### src/rtl/pipeline_pkg.sv
// Shared constants for the fetch/decode pipeline registers.
// Includes the NOP encoding, the PC step and the empty decode control bundle.
package pipeline_pkg;

  localparam logic [31:0] NOP_INSTR = 32'h0000_0000;
  localparam logic [31:0] PC_STEP   = 32'd4;
  localparam int          CTRL_W    = 12;

  // An all-zero control bundle is a bubble: it writes nothing and reads nothing in EX.
  localparam logic [CTRL_W-1:0] CTRL_BUBBLE = '0;

endpackage

### src/rtl/sat_counter.sv
// Event counter with a synchronous clear.
// Once it reaches all-ones it holds that value instead of wrapping.
module sat_counter #(
  parameter int W = 16
) (
  input  logic         Clk,
  input  logic         Reset,
  input  logic         inc,
  output logic [W-1:0] count
);

  localparam logic [W-1:0] MAX = '1;

  always_ff @(posedge Clk) begin
    if (Reset) begin
      count <= '0;
    end else if (inc && (count != MAX)) begin
      count <= count + 1'b1;
    end
  end

endmodule

### src/rtl/fetch_stall_sequencer.sv
// Applies the hazard unit's stall, flush and bubble commands to the PC, IF/ID and ID/EX control registers.
// It also keeps saturating debug counters and a sticky stall watchdog.
module fetch_stall_sequencer #(
  parameter logic [31:0] RESET_PC    = 32'h0000_0000,
  parameter int          CTRL_W      = pipeline_pkg::CTRL_W,
  parameter int          CNT_W       = 16,
  parameter int          STALL_LIMIT = 8
) (
  input  logic              Clk,
  input  logic              Reset,
  input  logic              PCWrite,
  input  logic              IF_ID_Write,
  input  logic              control,
  input  logic              IF_ID_flush,
  input  logic              redirect_valid,
  input  logic [31:0]       redirect_target,
  input  logic [31:0]       instr_in,
  input  logic [CTRL_W-1:0] ID_ctrl_in,
  output logic [31:0]       PCResult,
  output logic [31:0]       IF_ID_Instr,
  output logic [31:0]       IF_ID_PCPlus4,
  output logic              IF_ID_valid,
  output logic [CTRL_W-1:0] ID_EX_Ctrl,
  output logic [CNT_W-1:0]  stall_cnt,
  output logic [CNT_W-1:0]  flush_cnt,
  output logic              stall_timeout
);

  import pipeline_pkg::NOP_INSTR;
  import pipeline_pkg::PC_STEP;
  import pipeline_pkg::CTRL_BUBBLE;

  localparam int                RUN_W    = $clog2(STALL_LIMIT + 1);
  localparam logic [RUN_W-1:0]  RUN_MAX  = RUN_W'(STALL_LIMIT);
  localparam logic [RUN_W-1:0]  RUN_TRIP = RUN_W'(STALL_LIMIT - 1);

  logic [31:0]      pc_plus4;
  logic             stall_cycle;
  logic [RUN_W-1:0] stall_run;

  assign pc_plus4    = PCResult + PC_STEP;
  assign stall_cycle = !PCWrite && !IF_ID_Write;

  // A redirect seen while PCWrite is low is dropped; ID re-presents it after the stall.
  always_ff @(posedge Clk) begin
    if (Reset) begin
      PCResult <= RESET_PC;
    end else if (PCWrite) begin
      if (redirect_valid) begin
        PCResult <= {redirect_target[31:2], 2'b00};
      end else begin
        PCResult <= pc_plus4;
      end
    end
  end

  always_ff @(posedge Clk) begin
    if (Reset || IF_ID_flush) begin
      IF_ID_Instr   <= NOP_INSTR;
      IF_ID_PCPlus4 <= '0;
      IF_ID_valid   <= 1'b0;
    end else if (IF_ID_Write) begin
      IF_ID_Instr   <= instr_in;
      IF_ID_PCPlus4 <= pc_plus4;
      IF_ID_valid   <= 1'b1;
    end
  end

  always_ff @(posedge Clk) begin
    if (Reset || !control || !IF_ID_valid) begin
      ID_EX_Ctrl <= CTRL_W'(CTRL_BUBBLE);
    end else begin
      ID_EX_Ctrl <= ID_ctrl_in;
    end
  end

  // The run length saturates at the limit so a very long stall cannot wrap it back below the trip point.
  always_ff @(posedge Clk) begin
    if (Reset) begin
      stall_run     <= '0;
      stall_timeout <= 1'b0;
    end else begin
      if (PCWrite) begin
        stall_run <= '0;
      end else if (stall_cycle && (stall_run != RUN_MAX)) begin
        stall_run <= stall_run + 1'b1;
      end
      if (stall_cycle && (stall_run >= RUN_TRIP)) begin
        stall_timeout <= 1'b1;
      end
    end
  end

  sat_counter #(.W(CNT_W)) u_stall_cnt (
    .Clk   (Clk),
    .Reset (Reset),
    .inc   (stall_cycle),
    .count (stall_cnt)
  );

  sat_counter #(.W(CNT_W)) u_flush_cnt (
    .Clk   (Clk),
    .Reset (Reset),
    .inc   (IF_ID_flush),
    .count (flush_cnt)
  );

endmodule
### config.mk
export PLATFORM = asap7
export DESIGN_NAME = fetch_stall_sequencer
export DESIGN_NICKNAME = d
export VERILOG_FILES = /design/src/rtl/pipeline_pkg.sv /design/src/rtl/sat_counter.sv /design/src/rtl/fetch_stall_sequencer.sv
export SDC_FILE = /design/constraint.sdc
export NUM_CORES = 1
export LEC_CHECK = 0
export BUFFER_PORTS_ARGS = -buffer_cell BUFx2_ASAP7_75t_R
export CORE_AREA = 0.8 0.8 15.2 15.4
export CORNER = TC
export CTS_BUF_LIST = BUFx8_ASAP7_75t_R
export CTS_CLUSTER_DIAMETER = 40
export DETAILED_ROUTE_END_ITERATION = 12
export DIE_AREA = 0 0 16 16.2
export GPL_TIMING_DRIVEN = 0
export PLACE_DENSITY = 0.8
export SLEW_MARGIN = 20
export SYNTH_ARGS = -nofsm -noshare
export SYNTH_HDL_FRONTEND = slang
export SYNTH_SLANG_ARGS = --single-unit
export TNS_END_PERCENT = 20
### constraint.sdc
# times in ps, capacitances in fF
create_clock -name Clk -period 310 [get_ports Clk]
set_clock_uncertainty 20 [all_clocks]
set_input_delay 15.5 -clock Clk [delete_from_list [all_inputs] [get_ports Clk]]
set_output_delay 15.5 -clock Clk [all_outputs]
set_load 1 [all_outputs]
==> summary by stage, run 1 <==
Synth
The share of the synthesized area in the top cell type is 41.6%. By area the synthesized netlist is led by DFFHQNx1, OA211x2, INVx1. The number of warning messages in the yosys log is 1. The cell taking the most area after synthesis is DFFHQNx1. The distinct cell type count of the synthesized netlist is 32. For this run, the register share of the synthesized area comes to 41.6%. The cell area that synthesis handed to floorplanning was 99.5 um2. Synthesis inferred 142 register bits. Synthesis produced 805 cells.

The average cell area after synthesis is 0.124 um2.

Setup path
The highest cell delay on the worst timing path is 68 ps. In this design, the largest share of critical-path delay is due to simple AND/OR/NAND/NOR gates. STA classifies the critical path endpoint as a flip-flop.

The critical path goes through OR5x1, OR4x1, BUFx6f, NOR2x1, AND5x1, OR3x1. The biggest fanout along the worst timing path is 9. The count of buffer and inverter cells on the critical path is 1. For the worst setup path, the data arrival time is 346 ps. The data required time of the worst path is 340 ps. The critical path is of the flip-flop to flip-flop type. STA classifies the critical path startpoint as a flip-flop.

The cell at the slowest stage of the critical path is OR5x1.

Drt
For this block, the routed nets add up to 2790 um of wire. The first TritonRoute pass finished after 4 iterations. After detailed routing, the average wire length per cell comes to 2.00 um.

The detailed router placed 9428 vias in this run. The total DRC errors in the routed layout is 0. The routed via count divided by cell count is 6.78. Once detail routing completed, the nets flagged for antenna violations numbered 0.

The first routing iteration left 202 violations.

Cells and area
The number of antenna diodes in the final layout is 0. In the final layout, the share of cells above drive strength 1 is 53.1%. The area overhead of the layout relative to synthesis is 41.4%.

In the final design database the tool counted 1354 nets. Once layout is complete, the utilization of the core stands at 67.2%.

STA
The measured slew at the worst slew-check pin is 88.5 ps. The setup TNS is -42.1 ps. In the finished design, the share of the clock period the worst path needs comes to 102%. The number of max-slew violations in the final report is 0. In the post-route analysis, the smallest setup slack over all paths is -6.11 ps. The final count of negative-setup-slack endpoints is 13. In this run the tightest slew margin relative to its limit is 72.3%. The highest clock rate is 3.16 GHz. Setup repair after global routing could not meet its margin everywhere. For the finished layout, the period the worst path requires is 316 ps. The number of endpoints with negative hold slack in the final report is 0.

Clocking
After clock tree synthesis, the clock-pin slew on the worst setup and hold paths is 16 ps. The number of buffers inserted during clock tree synthesis is 17. The H-tree level count is 4. At the later pin of the worst-skew pair, clock insertion delay measures 64 ps.

For this design, the sink count on the clock tree is 142. The CTS tree is built. In this run the clock root is driven by a BUFx8. The maximum count of clock buffers along a single path is 2.

Die
The die span in y is 16.2 um. The die is 16 um wide. The total die area is 259 um2. In this run the count of I/O pins placed on the die edge is 225. For this configuration, the core starts out at a cell density of 47.5%. The number of cell rows is 54. The area inside the core boundary is 209 um2.

Global route
The total global-route track usage is 12.9%. The via count of the first global-routing pass is 8680. The pin count of the biggest net entering global routing is 17. The first global-routing pass estimated 4310 um of wire. Global routing finished with a remaining overflow of 0.

Placement
At the end of routability-driven placement, the weighted congestion stood at 0.593. Buffers placed on the I/O ports in this run total 216. The placed wire-length estimate is 1890 um.

Pwr
The power density relative to cell area is 8810 mW/mm2. Summed over all cells, the static leakage comes to 138 nW. The worst-case vdd ir drop is 4.27 mV.

Job
The number of max-cap violations is 0.

Run status
The checks that failed: setup timing. The flow ran to the end, but the final reports show violations.

Min path
The class of the tightest hold or removal check is input port to flip-flop.
## cell usage in the layout (no fill, tap or decap), types with 2 or more instances in the layout
cell	count
OA21x2	32
AND4x1	8
INVx4	3
NAND2x1	61
BUFx8	23
TIELOx1	4
OR4x1	22
OR2x2	20
OAI22x1	2
DFFHQNx1	141
BUFx3	31
NOR3x1	6
AO221x1	3
BUFx6f	4
AND2x2	26
AOI21x1	6
AO22x1	2
OR5x1	6
AO21x1	34
XNOR2x2	15
INVx1	147
BUFx2	459
OAI21x1	22
OA211x2	56
INVx2	2
NOR2x1	33
AO32x1	22
XNOR2x1	2
AND3x1	28
AOI211x1	5
OR3x1	41
AND5x1	5
## tightest hold or removal path, cell delays in order
cell	delay (ps)
BUFx2	15
BUFx2	17
BUFx2	17
AND2x2	18
BUFx2	17
## repair_timing
item | in CTS | in global routing
hold buffers | 197 | 1
setup buffers | 27 | 3
resized for setup | 7 | 3
setup endpoints to repair | 35 | 26
pin swaps | 10 | 11
endpoints found under the hold margin | 83 | 1
## metrics by stage
stage	cell area (um2)	hold slack, ps	setup slack [ps]	power [W]	cells
2_1_floorplan	99.6	0.245	-9.49	0.000686	808
3_3_place_gp	119	19.3	-23.9	0.000736	1132
3_5_place_dp	119	19.5	-24.8	0.000737	1132
4_1_cts	140	0.951	-3.81	0.00124	1387
5_1_grt	141	0.585	-10.6	0.00127	1391
6_report	141	2.76	-6.11	0.00124	1391
## path summary, 6_finish.rpt
check	from	endpoint	slack [ps]	depth (start not counted)
worst max-delay path	PCResult[3]$_SDFFE_PP0P_	IF_ID_PCPlus4[27]$_SDFFE_PP0P_	-6	6
worst max register to register	PCResult[3]$_SDFFE_PP0P_	IF_ID_PCPlus4[27]$_SDFFE_PP0P_	-6	6
worst min-delay path	ID_ctrl_in[7]	ID_EX_Ctrl[7]$_SDFF_PP0_	3	5
worst min register to register	u_flush_cnt.count[15]$_SDFFE_PP0P_	u_flush_cnt.count[15]$_SDFFE_PP0P_	37	1
## logic make-up after synthesis
kind of cell	share of synthesized area, %
AOI/OAI and AO/OA	20.9
xor gates and xnor gates	2.93
buffers and inverters	10.4
DFF	41.6
other	0.0440
and+or+nand+nor	24.1
## cell usage after synthesis
master	n
AND2x2	26
AOI22x1	1
AND4x1	8
NAND2x1	61
OA211x2	56
XNOR2x1	2
INVx1	147
XOR2x2	1
DFFHQNx1	142
AND5x1	5
OR3x1	42
OAI22x1	2
AOI221x1	1
TIELOx1	1
OR5x1	6
AO221x1	3
OR2x2	20
OA21x2	32
BUFx2	47
XNOR2x2	15
AND3x1	29
AOI21x1	6
AO32x1	22
BUFx3	2
OR4x1	23
AO22x1	2
NOR2x1	34
NOR3x1	6
AO21x1	34
BUFx6f	2
AOI211x1	5
OAI21x1	22
## power breakdown
group          internal [W]  leakage [nW]  total, W  switching, W
Clock              0.000261          6.26  0.000470      0.000209
Sequential         0.000564          31.5  0.000577     0.0000132
Combinational      0.000104           100  0.000191     0.0000873
## final cells by class
class | instances | area (um2)
clock buffers | 23 | 4.02
multi-input cells | 464 | 47.9
fillers | 1057 | 68.8
well taps | 108 | 3.15
clock inverters | 8 | 0.671
repair buffers | 444 | 32.8
tie cells | 4 | 0.175
flip-flops and latches | 142 | 41.4
inverters | 147 | 6.43
plain buffers | 51 | 4.07
## flip-flops by register name, summed over array words and instances, names as in the netlist
signal and cells:
u_flush_cnt.count 16, IF_ID_Instr 32, PCResult 30, ID_EX_Ctrl 12
u_stall_cnt.count 16, IF_ID_valid 1, stall_timeout 1, stall_run 4
IF_ID_PCPlus4 30
## layer usage
| metal | wire length (um) | vias up | GRT usage, % |
|---|---|---|---|
| M7 | 0 | - | 0 |
| M6 | 0 | 0 | 0 |
| M5 | 93 | 0 | 3.22 |
| M4 | 357 | 133 | 4.12 |
| M3 | 1370 | 762 | 26.6 |
| M2 | 968 | 4906 | 28.5 |
| M1 | - | 3627 | - |
No activity file was read; power rests on OpenSTA's default activity.
==> inputs of run 2 (changes only) <==
Settings changed: PLACE_DENSITY 0.8 to 0.79.
Clock period 310 ps to 285 ps, I/O delays scaled along.
==> summary by stage, run 2 (same netlist as run 1, synthesis figures left out) <==
Pwr
The power density relative to cell area is 9360 mW/mm2. The internal power component is 0.000990 W. The share of total power in sequential cells is 47.2%. Combinational logic burns 15.8% of the power. VDD sags by at most 3.54 mV. The power share of the clock group is 37.0%. The fraction of power spent switching nets is 25.6%. In this run the power spent charging and discharging nets is 0.000340 W.

For this design the static power due to leakage is 141 nW.

Cells and area
The most common cell after layout, fill and taps aside is BUFx2. The top cell types in the final layout, fill and taps aside, are BUFx2, INVx1, DFFHQNx1, NAND2x1, OA211x2. The final layout net count is 1365. Fill cells in the final layout number 1113. The largest registers in the layout are IF_ID_Instr x32, IF_ID_PCPlus4 x30, PCResult x30. The count of antenna diodes in the layout is 0.

The register with the most flip-flops in the final layout is IF_ID_Instr. The flip-flop count of the largest register, all copies and words added is 32. Summing all non-filler instances in the final layout gives an area of 142 um2. The post-route netlist has 53.9% of its cells at a drive strength greater than 1.

From synthesis to final layout, the design area changed by 42.9%.

STA
After layout, the minimum clock period comes to 319 ps. Setup violations remaining at the end of the flow were counted as 44. The final worst slack is -34.1 ps. For the pin with the worst max-slew slack, the measured transition is 87.5 ps. The headroom to the max-slew limit is 72.7%. The highest clock rate is 3.13 GHz. Setup repair after global routing could not meet its margin everywhere. After routing, the total negative slack on setup checks comes to -742 ps. The number of max-slew violations in the final report is 0.

The share of the clock period used by the worst path is 112%. The number of endpoints with negative hold slack in the final report came to 0. The final hold slack is 2.88 ps.

Setup path
Along the worst path, the maximum fanout reaches 5. The class of the most critical setup path is flip-flop to flip-flop. The nature of the critical path startpoint is a flip-flop. At the worst endpoint, the arrival time is 349 ps. STA classifies the critical path endpoint as a flip-flop. At the worst endpoint, the required time is 315 ps. In this run the critical register-to-register path is launched from PCResult[2]$_SDFFE_PP0P_. The most critical setup path has its startpoint at PCResult[2]$_SDFFE_PP0P_.

Die
The die covers 259 um2. The floorplan has 54 rows. The effective utilization at floorplan is 47.5%.

The area inside the core boundary is 209 um2. Measured along the y axis, the die boundary spans 16.2 um. From left edge to right edge, the die measures 16 um. During I/O placement, the number of pins put on the boundary was 225.

Clocking
The H-tree was split into 4 levels. The clock-pin slew on the worst setup and hold paths is 17 ps. The CTS tree is built. The maximum count of clock buffers along a single path is 2. The clock network latency to the later pin of the worst-skew pair is 63 ps. Clock tree synthesis selected as its root buffer the cell BUFx8. The total clock sinks is 142. The number of buffers inserted during clock tree synthesis is 17.

Drt
Wires add up to 2800 um. The total vias in the final route is 9432. The final antenna-violating net count is 0. The routed via count divided by cell count is 6.72.

For this run, the detailed router's first-pass iteration total came to 4. The average wire per cell in the routed design is 2.00 um. For this run, design rule violations remaining after detail routing come to 0. For this block, the initial DRC count from the detailed router was 212.

Global route
The via count of the first global-routing pass came to 8633. In the global route stage, overall resource usage came out at 12.9%. The global-route wire length before repair is 4280 um. The total overflow left after global routing is 0.

The pin count of the biggest net entering global routing is 17.

Placement
The port buffer count is 216. The worst setup timing slack at the placement stage is -51.2 ps. The placed instance area is 119 um2.

The routability congestion estimate from global placement is 0.606. Summed over all nets, the half-perimeter wirelength after detailed placement is 1900 um.

Min path
The min-delay analysis places its worst path in the category input port to flip-flop. The worst hold path begins at ID_ctrl_in[8].

Job
The number of max-cap violations is 0.

Run status
The run finished, with violations left. The final reports fail on setup timing.
## run 2: cell count changes in the layout (fill, tap and decap cells not counted), sizes merged
cell / before / now
INV: 155 / 158
BUF: 518 / 527
## run 2: worst paths after layout
kind                                        endpoint  slack (ps)  cells past startpoint
hold reg to reg   u_flush_cnt.count[15]$_SDFFE_PP0P_          37                      1
setup / recovery      IF_ID_PCPlus4[26]$_SDFFE_PP0P_         -34                      7
hold / removal              ID_EX_Ctrl[8]$_SDFF_PP0_           3                      5
setup reg to reg      IF_ID_PCPlus4[26]$_SDFFE_PP0P_         -34                      7
## run 2: what timing repair did
item,4_1_cts,5_1_grt
setup endpoints to repair,59,57
hold buffers,198,1
gates resized for setup,18,4
cloned,1,0
setup buffers,33,9
pin swaps,33,16
endpoints found under the hold margin,83,1
## run 2: stage by stage
stage / power [W] / util [%] / instances
after floorplan: 0.000747 / - / 808
after global placement: 0.000802 / 56.7 / 1132
after detailed placement: 0.000803 / 56.7 / 1132
after CTS: 0.00133 / 67.5 / 1395
after global routing: 0.00136 / 67.9 / 1403
final: 0.00133 / 67.9 / 1403
## run 2: area by class of cell
type | instances | area (um2) | share of cell area [%]
Tap cell | 108 | 3.15 | 2.22
Buffer | 48 | 3.98 | 2.80
Inverter | 147 | 6.43 | 4.52
Clock inverter | 11 | 0.802 | 0.564
Sequential cell | 142 | 41.4 | 29.1
Clock buffer | 21 | 3.67 | 2.58
Tie cell | 4 | 0.175 | 0.123
Multi-Input combinational cell | 464 | 48.2 | 33.9
Timing Repair Buffer | 458 | 34.3 | 24.1
## run 2: power by group through the flow
stage,Sequential [W],Clock [W],Combinational [W]
finish,0.000628,0.000493,0.000210
CTS,0.000628,0.000492,0.000207
detailed placement,0.000650,0,0.000153
global placement,0.000649,0,0.000152
global route,0.000628,0.000511,0.000219
floorplan,0.000647,0,0.0000993
## run 2: critical path: stages, from the launching register on
cell      delay, ps
DFFHQNx1         56
OR5x1            68
OR4x1            52
BUFx6f           26
BUFx3            20
OAI21x1          14
AND3x1           27
OA21x2           21
## run 2: per-layer routing
metal	wire length (um)	part of all wire, %	global-route usage [%]
M2	991	35	28.5
M3	1360	49	26.8
M4	348	12	3.66
M5	102	3.6	3.54
M6	0	0	0
M7	0	0	0
==> inputs of run 3 (changes only) <==
==> constraint.sdc (replaced) <==
# times in ps, capacitances in fF
create_clock -name Clk -period 284 [get_ports Clk]
set_clock_uncertainty 20 [all_clocks]
set_input_delay 14.2 -clock Clk [delete_from_list [all_inputs] [get_ports Clk]]
set_output_delay 14.2 -clock Clk [all_outputs]
set_load 10 [all_outputs]
==> summary by stage, run 3 (same netlist as run 1, synthesis figures left out) <==
Run status
The flow ran to the end, but the final reports show violations. The checks that failed: setup timing.

Clocking
The buffer type at the clock tree root is BUFx8. For this design, the sink count on the clock tree is 142. The clock reaches the later pin of the worst-skew pair after 63 ps. The clock-pin slew on the worst setup and hold paths is 17 ps. CTS built an H-tree with a depth of 4. The CTS tree is built. The number of clock buffers added by TritonCTS is 17. The longest clock path from root to sink contains 2 buffers.

Setup path
The worst setup path is launched from a flip-flop. The end point of the critical path is IF_ID_PCPlus4[21]$_SDFFE_PP0P_. The cell count of the worst reg-to-reg path is 6. The setup slack of the most critical reg-to-reg path is -34 ps.

In this run the critical register-to-register path is captured at IF_ID_PCPlus4[21]$_SDFFE_PP0P_. The arrival time at the worst endpoint is 354 ps. The data required time of the worst path is 320 ps. STA classifies the critical path endpoint as a flip-flop.

The class of the most critical setup path is flip-flop to flip-flop. In this run the critical register-to-register path is launched from PCResult[2]$_SDFFE_PP0P_. In this run the worst path has a maximum fanout of 5. The launch point of the worst path is PCResult[2]$_SDFFE_PP0P_.

Cells and area
In the final layout, the registers with the most flip-flops are IF_ID_Instr x32, IF_ID_PCPlus4 x30, PCResult x30. The register with the most flip-flops in the layout has 32 of them. The total non-filler cell area in the finished layout is 142 um2. The register name with the most flops is IF_ID_Instr. Once layout is complete, the utilization of the core stands at 67.8%. Leaving out fill and tap cells, the most frequent cells in the layout are BUFx2, INVx1, DFFHQNx1, NAND2x1, OA211x2. The final layout net count is 1360.

The most common cell after layout, fill and taps aside is BUFx2. The fraction of final layout cells sized beyond drive strength 1 is 54.0%. The count of antenna diodes in the layout is 0. The area overhead of the layout relative to synthesis is 42.7%.

STA
The headroom to the max-slew limit is 71.9%. The number of endpoints with negative hold slack in the final report is 0. The measured slew at the worst slew-check pin is 89.8 ps. The final count of negative-setup-slack endpoints is 55. The highest clock rate is 3.15 GHz. The share of the clock period used by the worst path is 112%. Setup repair after global routing could not meet its margin everywhere. The final worst slack is -33.5 ps. The number of max-slew violations in the final report is 0.

The clock period minus worst slack is 318 ps.

Die
The count of pins on the block boundary is 225. The die span in y is 16.2 um. For this configuration, the core starts out at a cell density of 47.5%.

The overall die width is 16 um. After floorplanning, the core was divided into 54 placement rows. The total die area is 259 um2.

The area inside the core boundary is 209 um2.

Global route
The pin count of the biggest net entering global routing is 17. The via count of the first global-routing pass is 8872. The overflow left after global routing is 0. The global-route wire length before repair is 4390 um. The total global-route track usage is 13.1%.

Drt
The total DRC errors in the routed layout is 0. For this run, the detailed router's first-pass iteration total came to 4. The final antenna-violating net count is 0. The total vias in the final route is 9488. The DRC marker count from the first detailed-route iteration is 198.

After detailed routing, the average wire length per cell comes to 2.04 um. Summed over all layers, the routed wires come to 2840 um. The routed via count divided by cell count is 6.80.

Job
Max-cap violations in this run came to 0.

Placement
The placed wire-length estimate is 1890 um. After detailed placement, the total cell area comes to 119 um2. Buffers placed on the I/O ports in this run total 216. The routability congestion estimate from global placement is 0.605.

Pwr
VDD sags by at most 3.76 mV. The power density relative to cell area is 9690 mW/mm2. After layout, the design draws a total of 0.00138 W. The static leakage power is 141 nW.

Min path
The class of the tightest hold or removal check is input port to flip-flop.
==> run 3: changes by cell type in the layout (fill, tap and decap cells not counted), sizes merged <==
cell	before	now
BUF	527	520
==> run 3: worst min path at each step <==
| stage | from | end | slack [ps] | cells after the start |
|---|---|---|---|---|
| after global placement | ID_ctrl_in[7] | ID_EX_Ctrl[7]$_SDFF_PP0_ | 18 | 2 |
| after global routing | ID_ctrl_in[7] | ID_EX_Ctrl[7]$_SDFF_PP0_ | 0.2 | 5 |
| after detailed placement | ID_ctrl_in[2] | ID_EX_Ctrl[2]$_SDFF_PP0_ | 18 | 2 |
| after floorplan | redirect_target[25] | PCResult[25]$_SDFFE_PP0P_ | -1 | 2 |
| after CTS | redirect_target[25] | PCResult[25]$_SDFFE_PP0P_ | 0.6 | 6 |
| final | redirect_target[17] | PCResult[17]$_SDFFE_PP0P_ | 2 | 6 |
==> run 3: what timing repair did <==
action                     in CTS  in global routing
hold endpoints to repair       83                  0
gates resized for setup        16                  8
hold buffers                  198                  0
gates cloned                    1                  0
setup endpoints to repair      59                 62
pin swaps                      35                 26
setup buffers                  35                  3
==> run 3: routing by layer <==
layer / vias to the layer above / global-route usage [%] / wire, um
M7: - / 0 / 0
M6: 0 / 0 / 0
M5: 2 / 3.85 / 112
M4: 149 / 3.58 / 338
M3: 806 / 27.0 / 1380
M2: 4896 / 29.1 / 1020
M1: 3635 / - / -
==> run 3: worst max-delay path, cell delays in order, from the launching register on <==
cell      delay [ps]
DFFHQNx1          56
OR5x1             69
OR4x1             52
BUFx6f            26
NOR2x1            16
XNOR2x2           41
AO32x1            31
==> run 3: stage by stage <==
step	cells	hold WS, ps	setup TNS, ps	setup WS [ps]
2_1_floorplan	808	-1.05	-474	-35.5
6_report	1396	2.26	-859	-33.5
5_1_grt	1396	0.158	-1071	-37.0
3_3_place_gp	1132	18.0	-1266	-52.5
4_1_cts	1396	0.601	-786	-34.8
3_5_place_dp	1132	18.2	-1327	-51.7
==> run 3: layout make-up <==
cell class	count	area, um2
plain buffers	48	3.98
inverters	147	6.43
fillers	1076	67.4
repair buffers	453	34.0
well taps	108	3.15
clock buffers	19	3.32
flip-flops and latches	142	41.4
multi-input cells	464	48.7
clock inverters	11	0.831
tie cells	4	0.175
==> run 3: where the power goes <==
| group | switching, W | total [W] | internal (W) |
|---|---|---|---|
| clock | 0.000230 | 0.000471 | 0.000241 |
| sequential | 0.0000150 | 0.000630 | 0.000615 |
| combinational | 0.000160 | 0.000275 | 0.000114 |
